File: src/rtl/imem_arbiter.sv
// Shares one single-port instruction memory between fetch and the program loader; 1-cycle read latency.
// Grants are combinational. A denied requester simply retries. Loader LOCK mode freezes fetch.
module imem_arbiter #(
  parameter int ADDR_W   = 32,
  parameter int DATA_W   = 32,
  parameter int DEPTH    = 128,
  parameter int MAX_WAIT = 4
) (
  input  logic              clk,
  input  logic              rst,
  input  logic              if_req,
  input  logic [ADDR_W-1:0] if_addr,
  output logic              if_gnt,
  output logic              if_rvalid,
  output logic [DATA_W-1:0] if_rdata,
  input  logic              ld_req,
  input  logic              ld_we,
  input  logic [ADDR_W-1:0] ld_addr,
  input  logic [DATA_W-1:0] ld_wdata,
  input  logic              ld_lock,
  output logic              ld_gnt,
  output logic              ld_rvalid,
  output logic [DATA_W-1:0] ld_rdata,
  output logic              locked,
  output logic              mem_en,
  output logic              mem_we,
  output logic [ADDR_W-1:0] mem_addr,
  output logic [DATA_W-1:0] mem_wdata,
  input  logic [DATA_W-1:0] mem_rdata
);

  localparam int WC_W = $clog2(MAX_WAIT + 1);

  typedef enum logic [1:0] {RUN, LOCK_PEND, LOCK} state_t;
  typedef enum logic [1:0] {TAG_NONE, TAG_IF, TAG_LD} tag_t;

  state_t            state, state_nxt;
  tag_t              tag, tag_nxt;
  logic              tag_oor, tag_oor_nxt;
  logic [WC_W-1:0]   wait_cnt, wait_nxt;
  logic [DATA_W-1:0] if_rdata_q, ld_rdata_q;
  logic [ADDR_W-1:0] sel_addr;
  logic              in_range;
  logic [DATA_W-1:0] rdata_src;

  // State register and all sequential bookkeeping.
  always_ff @(posedge clk) begin
    if (!rst) begin
      state      <= RUN;
      tag        <= TAG_NONE;
      tag_oor    <= 1'b0;
      wait_cnt   <= '0;
      if_rdata_q <= '0;
      ld_rdata_q <= '0;
    end else begin
      state    <= state_nxt;
      tag      <= tag_nxt;
      tag_oor  <= tag_oor_nxt;
      wait_cnt <= wait_nxt;
      if (tag == TAG_IF) if_rdata_q <= rdata_src;
      if (tag == TAG_LD) ld_rdata_q <= rdata_src;
    end
  end

  // Next-state logic. LOCK_PEND never grants, so any read still in flight
  // returns during that cycle and the tag is guaranteed empty on exit.
  always_comb begin
    state_nxt = state;
    case (state)
      RUN:       if (ld_lock) state_nxt = LOCK_PEND;
      LOCK_PEND: begin
        if (!ld_lock)                  state_nxt = RUN;
        else if (tag_nxt == TAG_NONE)  state_nxt = LOCK;
      end
      LOCK:      if (!ld_lock) state_nxt = RUN;
      default:   state_nxt = RUN;
    endcase
  end

  // Output logic: grants. Fetch only beats a contending loader once starved MAX_WAIT cycles.
  always_comb begin
    if_gnt = 1'b0;
    ld_gnt = 1'b0;
    if (rst) begin
      case (state)
        RUN: begin
          if (if_req && (!ld_req || wait_cnt == WC_W'(MAX_WAIT))) if_gnt = 1'b1;
          else if (ld_req)                                        ld_gnt = 1'b1;
        end
        LOCK:    ld_gnt = ld_req;
        default: ;
      endcase
    end
  end

  always_comb begin
    sel_addr  = ld_gnt ? ld_addr : if_addr;
    in_range  = (sel_addr < ADDR_W'(DEPTH));
    mem_en    = (if_gnt | ld_gnt) & in_range;
    mem_we    = ld_gnt & ld_we & in_range;
    mem_addr  = sel_addr;
    mem_wdata = ld_wdata;
  end

  always_comb begin
    tag_nxt     = TAG_NONE;
    tag_oor_nxt = !in_range;
    if (if_gnt)               tag_nxt = TAG_IF;
    else if (ld_gnt && !ld_we) tag_nxt = TAG_LD;
  end

  always_comb begin
    if (!if_req || if_gnt)              wait_nxt = '0;
    else if (wait_cnt != WC_W'(MAX_WAIT)) wait_nxt = wait_cnt + WC_W'(1);
    else                                wait_nxt = wait_cnt;
  end

  // Out-of-range reads never touched memory, so they return zero instead of mem_rdata.
  always_comb begin
    rdata_src = tag_oor ? '0 : mem_rdata;
    if_rvalid = rst && (tag == TAG_IF);
    ld_rvalid = rst && (tag == TAG_LD);
    locked    = rst && (state == LOCK);
    if (!rst)           if_rdata = '0;
    else if (if_rvalid) if_rdata = rdata_src;
    else                if_rdata = if_rdata_q;
    if (!rst)           ld_rdata = '0;
    else if (ld_rvalid) ld_rdata = rdata_src;
    else                ld_rdata = ld_rdata_q;
  end

endmodule

File: config.mk
export PLATFORM = asap7
export DESIGN_NAME = imem_arbiter
export DESIGN_NICKNAME = d
export VERILOG_FILES = /design/src/rtl/imem_arbiter.sv
export SDC_FILE = /design/constraint.sdc
export NUM_CORES = 1
export LEC_CHECK = 0
export BUFFER_PORTS_ARGS = -buffer_cell BUFx4_ASAP7_75t_R
export CAP_MARGIN = 20
export CORE_ASPECT_RATIO = 0.6
export CORE_MARGIN = 1
export CORE_UTILIZATION = 42
export CORNER = TC
export CTS_BUF_LIST = BUFx8_ASAP7_75t_R BUFx16f_ASAP7_75t_R
export CTS_CLUSTER_DIAMETER = 8
export CTS_CLUSTER_SIZE = 40
export DETAILED_ROUTE_END_ITERATION = 8
export PLACE_DENSITY = 0.77
export SLEW_MARGIN = 20
export SYNTH_ARGS = -nofsm -noshare
export SYNTH_HDL_FRONTEND = slang
export SYNTH_SLANG_ARGS = --single-unit
File: constraint.sdc
# times in ps, capacitances in fF
create_clock -name clk -period 240 [get_ports clk]
set_input_delay 24 -clock clk [delete_from_list [all_inputs] [get_ports clk]]
set_output_delay 24 -clock clk [all_outputs]
set_load 10 [all_outputs]
* Yosys cells after proc, flatten, opt, wreduce, memory -nomap -nowiden *
Cells that the tools add are included.

operators by class
  muxes and demuxes = 20
  $add $sub $neg = 1
  bitwise logic cells = 5
  $lt $le $gt $ge = 1
  reduce and logical (&&, ||, !) cells = 15
  equality and inequality tests = 9

operators by type and width
  kind                 count
  $mux 32              6
  $lt 32x8->1 const B  1
  $mux 2               6
  $mux 1               6
  $ne 3x3->1 const B   2
  $pmux 2 s3           1
  $logic_and 1x1->1    5
  $eq 2x1->1 const B   2
  $eq 2x2->1 const B   2
  $logic_not 1->1      4
  $logic_not 2->1      2
  $ne 2x2->1 const B   2
  $add 3x1->3 const B  1
  $and 1x1->1          3
  $eq 3x3->1 const B   1
  $reduce_and 3->1     1
  $logic_or 1x1->1     2
  $pmux 1 s2           1
  $reduce_or 2->1      1
  $not 1->1            1
  $or 1x1->1           1

word-level totals
  output and inout bits = 135
  input port bits = 134
  logic and storage cells = 57
  bits in registers = 72

* Depth between registers and ports, before layout *
Gate-level depths: netlist of run 1.

  depth in word-level cells = 13
  gate-level depth with buffers = 6
  mapped depth without buffers = 5

* Worst setup path before layout of run 1 *
OpenSTA, ideal clock, no wires.

  path kind = register to output
  from = reg wait_cnt[0]
  to = out mem_addr[11]
  data required time = 216.0 ps
  arrival = 262.0 ps
  slack = -46.0 ps
  stages on the path, launching flop included = 7
  buffers on the path = 2
  cell sequence = DFFHQNx1 INVx1 OR5x1 BUFx6f NAND2x2 BUFx3 AO21x1

between the ends
  word-level cells in the longest chain between the ends = 7

ends and longest elaborated chain
  item                    line  source
  from (decl)             40    logic [WC_W-1:0] wait_cnt, wait_nxt;
  from (signal assigned)  59    wait_cnt <= wait_nxt;
  $eq 3x3->1              87    if (if_req && (!ld_req || wait_cnt == WC_W'(MAX_WAIT))) if_gnt = 1'b1;
  $logic_or 1x1->1        87
  $logic_and 1x1->1       87
  $mux 1                  87
  $pmux 1 s2              85    case (state)
  $mux 1                  84    if (rst) begin
  $mux 32                 97    sel_addr = ld_gnt ? ld_addr : if_addr;
  to (decl)               27    output logic [ADDR_W-1:0] mem_addr,

No other way between the ends.

* Worst setup path after layout of run 1 *
  from = reg wait_cnt[1]
  to = out mem_addr[4]

Same word-level chain as after synthesis.

==> flow_summary.ini, run 1 <==
[sta]
final.hold.worst_slack_ps = 4.06
fin_ws_ps = -97.8
final-hold-violation-count = 0
remaining_max_slew_budget_at_the_tightest_pin_pct = 80.0
drv_slew = 0
finalCritPeriodShare_pct = 141
timing_worst_slew_pin_value_ps = 63.9
fmaxAchievable_ghz = 2.96
finalWorstPathRequiredPeriod_ps = 338
final.setup_skew_ps = 2.94
setup_violations = 103
rsz0062_at_grt = yes

[run_status]
status = complete, but fails checks
violations = setup timing

[power_and_ir_drop]
power.switching_fraction_pct = 31.6
share_seq_of_total_power_pct = 34.5
combinationalPowerShare_pct = 37.8
p_int_uw = 774
power_uw = 1130
power_switching_uw = 358
power_frac_clock_pct = 27.7
cellPowerDensity_mw_per_mm2 = 11400
peakVddDrop_uv = 5160
leakage_uw = 0.126

[logic_synthesis]
async_flop_share_pct = 0
postSynthCellCount = 496
ys_warn_count = 1
postSynthAreaPerCell_um2 = 0.124
synth_seq_cells = 72
synth.net_count = 630
synth_cell_types = 24
synth_top_flop_cell = DFFHQNx1
synth.yosys.seq_area_share_pct = 34.3
post_synth_instance_area_um2 = 61.3

[route]
final_wirelength_mm = 1.94
route.vias.total = 6038
vias_per_cell = 7.73
routedWlPerCell_um = 2.49
dr.pass1.iters = 4
first_iter_violations = 115
remaining_drc_errors = 0
detail-route-antenna-nets = 0

[place]
numPlacedInstances = 728
post-dp-hpwl_mm = 1.27
port-buffer-count = 204
globalplace.congestion = 0.553

[min_path]
hold_class = in -> reg

[clock_tree]
cts-buffers-inserted = 9
cts_tree = done
clock_tree.htree_level_count = 3
clk_path_buf_depth = 2
cts_clk_pin_slew_worst_paths_ps = 16
clkLatencyLatePin_ps = 53
root_buffer = BUFx8
numClockSinks = 72

[setup_path]
cp_data_required_time_ps = 216
slowest_stage = OR5x2
critPathMaxFanout = 10
r2r_slack_ps = -12
critical_path.top_delay_family = buffers and inverters
worst-setup-path-type = reg -> out
worst_path_most_repeated_cell = BUFx4f
worst_setup_path_end_kind = output pin
reg2reg_to = wait_cnt[0]$_SDFFE_PP0P_
crit_cells = 7
crit_end = mem_addr[4]
rr_startpoint = wait_cnt[1]$_SDFFE_PP0P_
cp.arrival_ps = 314
critical_path.cell_chain = INVx2, OR5x2, BUFx3, BUFx4f, AND3x1, AO21x2, BUFx4f
cpPeakStageDelay_ps = 67
timing.critical_path.buf_inv = 4
crit_path_start = wait_cnt[1]$_SDFFE_PP0P_
reg2reg_depth = 8
timing.critical_path.from_type = flip-flop

[floorplan]
die-height_um = 11.4
fp.coreArea_um2 = 143
die-width_um = 17.6
io-pin-count = 269
site_row_count = 34
floorplan.die_area_um2 = 200
initial_utilization_pct = 42.9

[layout]
most_common_library_cell_in_the_layout_ignoring_fill_and_taps = OA211x2
final_cell_count_no_fill = 781
fillers = 640
final_layout_size_suffix_gt1_share_pct = 75.9
synthToLayoutAreaGrowth_pct = 61.9
antenna_cells = 0
num-nets-final = 843
most-common-layout-cells = OA211x2 (130), BUFx4 (108), BUFx6f (102), DFFHQNx1 (72)

[global_routing]
grt_m2_usage_pct = 25.6
global_route_wire_length_before_repair_mm = 2.92
global_route.peak_usage_layer = M2
number_of_global_route_vias_before_repair = 5748
global_route.overflow_total = 0
largest_net_degree_at_the_start_of_global_routing = 46
m3_usage_pct = 21.6
global_route.usage.m4_pct = 5.48
grt_resource_usage_total_pct = 11.6

[job]
drv.max_cap_violation_count = 0
-- metrics by stage --
step / worst slack, ps / TNS, ps / util, % / instance area (um2)
finish: -97.8 / -7389 / 69.5 / 99.2
global route: -108 / -8203 / 69.5 / 99.2
CTS: -100 / -7097 / 68.2 / 97.4
detailed placement: -75.8 / -3042 / 58.3 / 83.3
global placement: -66.1 / -2711 / 58.3 / 83.3
floorplan: -40.4 / -966 / - / 61.9
-- routing by layer --
metal	vias up	routed length, um
M1	2205	-
M2	3139	686
M3	503	872
M4	183	263
M5	8	121
M6	0	0
M7	-	0
-- cells in the mapped netlist, types with 3 or more instances --
cell type	instances	share of area [%]
AND2x2	33	4.7
AND3x1	38	5.4
AO21x1	34	4.9
BUFx2	76	9.0
BUFx3	3	0.43
DFFHQNx1	72	34
INVx1	5	0.36
INVx2	3	0.29
NAND2x1	67	9.6
NOR2x1	4	0.57
OA211x2	130	25
OR3x1	3	0.43
OR4x1	12	2.0
-- cell type report --
class / instances / area, um2 / area share [%]
Inverter: 8 / 0.467 / 0.470
Tap cell: 68 / 1.98 / 2.00
Clock inverter: 3 / 0.160 / 0.162
Timing Repair Buffer: 282 / 36.7 / 36.9
Sequential cell: 72 / 21.0 / 21.2
Clock buffer: 12 / 2.25 / 2.26
Multi-Input combinational cell: 336 / 36.7 / 37.0
-- power by group through the flow --
stage          sequential, uW  clock [uW]  combinational, uW
2_1_floorplan             399           0                279
3_3_place_gp              399           0                357
3_5_place_dp              399           0                360
4_1_cts                   389         314                419
5_1_grt                   391         326                439
6_report                  391         314                428
-- repair_timing --
action | CTS | global route
hold endpoints to repair | 3 | 0
endpoints found under the setup margin | 102 | 101
pin swaps | 15 | 38
setup buffers | 18 | 6
hold buffers | 2 | 0
gates cloned | 16 | 0
resized for setup | 238 | 32
-- tightest hold or removal path: cells and delay by family --
kind,cells,cell delay [ps]
AND/OR/NAND/NOR,1,10
buffers and inverters,2,36
-- cell families after synthesis --
logic type             share of synthesized area, %
flip-flops                                     34.3
XOR/XNOR                                      0.523
AND/OR/NAND/NOR                                24.5
AO/OA/AOI/OAI                                  30.3
buffers and inverters                          10.3
-- sequential cells by signal, indices dropped and copies added (netlist names) --
register    flops
if_rdata_q     32
ld_rdata_q     32
state           2
tag             2
tag_oor         1
wait_cnt        3
-- worst min path at each step --
stage	from	to	depth (start not counted)
finish	ld_we	tag[1]$_SDFF_PN0_	3
global route	ld_we	tag[1]$_SDFF_PN0_	3
CTS	ld_we	tag[1]$_SDFF_PN0_	3
detailed placement	ld_we	tag[1]$_SDFF_PN0_	2
global placement	ld_we	tag[1]$_SDFF_PN0_	2
floorplan	ld_we	tag[1]$_SDFF_PN0_	1
(Power assumes the default switching activity.)
==> run 2, diff against run 1 <==
- BUFFER_PORTS_ARGS: -buffer_cell BUFx4_ASAP7_75t_R -> unset
- CORE_UTILIZATION: 42 -> 57
- DONT_BUFFER_PORTS: unset -> 1
- PLACE_DENSITY: 0.77 -> 0.76
==> flow_summary.ini, run 2 (synthesis results as in run 1) <==
[sta]
setup_tns_ps = -6362
final-hold-violation-count = 0
rsz0062_at_grt = yes
finalWorstPathRequiredPeriod_ps = 325
final.hold.worst_slack_ps = 4.88
setup_violations = 100
fin_ws_ps = -85.2
final.setup_skew_ps = 2.86
remaining_max_slew_budget_at_the_tightest_pin_pct = 47.1
drv_slew = 0
timing_worst_slew_pin_value_ps = 169
finalCritPeriodShare_pct = 135
fmaxAchievable_ghz = 3.08

[route]
dr.pass1.iters = 6
vias_per_cell = 8.94
remaining_drc_errors = 0
detail-route-antenna-nets = 0
first_iter_violations = 140
routedWlPerCell_um = 2.89
final_wirelength_mm = 1.63
route.vias.total = 5052

[layout]
antenna_cells = 0
final_layout_size_suffix_gt1_share_pct = 67.7
final_cell_count_no_fill = 565
most_common_library_cell_in_the_layout_ignoring_fill_and_taps = OA211x2
synthToLayoutAreaGrowth_pct = 19.7
area.sequential_um2 = 21.0
multi_input_area_um2 = 37.2
reg.largest.list = if_rdata_q (32), ld_rdata_q (32), wait_cnt (3)
fillers = 486
most-common-layout-cells = OA211x2 (130), DFFHQNx1 (72), NAND2x2 (46), AND3x1 (38)
num-nets-final = 636

[clock_tree]
cts_tree = done
clk_path_buf_depth = 2
cts_clk_pin_slew_worst_paths_ps = 16
clkLatencyLatePin_ps = 53
root_buffer = BUFx8
cts-buffers-inserted = 9
clock_tree.htree_level_count = 3
numClockSinks = 72

[floorplan]
io-pin-count = 269
initial_utilization_pct = 58.7
die-height_um = 10.0
floorplan.die_area_um2 = 154
die-width_um = 15.4
site_row_count = 29
fp.coreArea_um2 = 104

[setup_path]
r2r_slack_ps = 2
critPathMaxFanout = 6
worst-setup-path-type = reg -> out
timing.critical_path.from_type = flip-flop
worst_setup_path_end_kind = output pin
cp.arrival_ps = 301
cp_data_required_time_ps = 216

[place]
post-dp-hpwl_mm = 1.02
globalplace.congestion = 0.544
port-buffer-count = 0
numPlacedInstances = 502

[run_status]
violations = setup timing
status = complete, but fails checks

[global_routing]
global_route_wire_length_before_repair_mm = 2.37
global_route.overflow_total = 0
largest_net_degree_at_the_start_of_global_routing = 121
grt_resource_usage_total_pct = 12.2
number_of_global_route_vias_before_repair = 4556

[power_and_ir_drop]
leakage_uw = 0.0821
peakVddDrop_uv = 4200
cellPowerDensity_mw_per_mm2 = 13500

[job]
drv.max_cap_violation_count = 0

[min_path]
hold_class = in -> reg
==> run 2: report_power, final <==
group	internal, uW	switching [uW]
Combinational	104	185
Sequential	380	11.1
Clock	176	133
Total	660	328
==> run 2: what timing repair did <==
| action | 4_1_cts | 5_1_grt |
|---|---|---|
| hold endpoints to repair | 21 | 0 |
| hold buffers | 12 | 0 |
| cloned | 17 | 1 |
| setup endpoints to repair | 100 | 103 |
| pin swaps | 30 | 37 |
| gates resized for setup | 69 | 38 |
| setup buffers | 15 | 7 |
==> run 2: final cells by class <==
class,instances,share of cell area [%]
flip-flops and latches,72,28.6
clock inverters,5,0.437
inverters,8,0.596
multi-input cells,336,50.7
repair buffers,75,14.6
well taps,58,2.31
clock buffers,11,2.82
==> run 2: path summary, 6_finish.rpt <==
check	start	to	cells past startpoint
setup / recovery	wait_cnt[1]$_SDFFE_PP0P_	mem_we	6
setup reg to reg	tag[0]$_SDFF_PN0_	ld_rdata_q[31]$_SDFFE_PN0P_	8
hold / removal	if_req	wait_cnt[2]$_SDFFE_PP0P_	3
hold reg to reg	ld_rdata_q[14]$_SDFFE_PN0P_	ld_rdata_q[14]$_SDFFE_PN0P_	2
==> run 2: through the flow <==
| step | cell area, um2 | setup slack [ps] | total power [uW] | utilization [%] |
|---|---|---|---|---|
| 2_1_floorplan | 61.9 | -40.4 | 678 | - |
| 3_3_place_gp | 60.9 | -27.3 | 644 | 58.4 |
| 3_5_place_dp | 60.9 | -29.9 | 646 | 58.4 |
| 4_1_cts | 71.7 | -84.5 | 980 | 68.6 |
| 5_1_grt | 73.4 | -90.9 | 1010 | 70.2 |
| 6_report | 73.4 | -85.2 | 988 | 70.2 |
==> run 2: metal layers <==
metal | share of wire, % | routed length, um | global-route usage [%]
M2 | 33 | 546 | 26.3
M3 | 40 | 646 | 20.3
M4 | 16 | 258 | 7.06
M5 | 11 | 180 | 6.90
M6 | 0 | 0 | 0
M7 | 0 | 0 | 0
==> run 2: worst max-delay path, cell delays in order (launching register included) <==
cell,delay [ps]
DFFHQNx1,58
INVx2,11
OR5x1,49
BUFx6f,24
NAND2x2,19
AO21x2,28
AND4x2,57
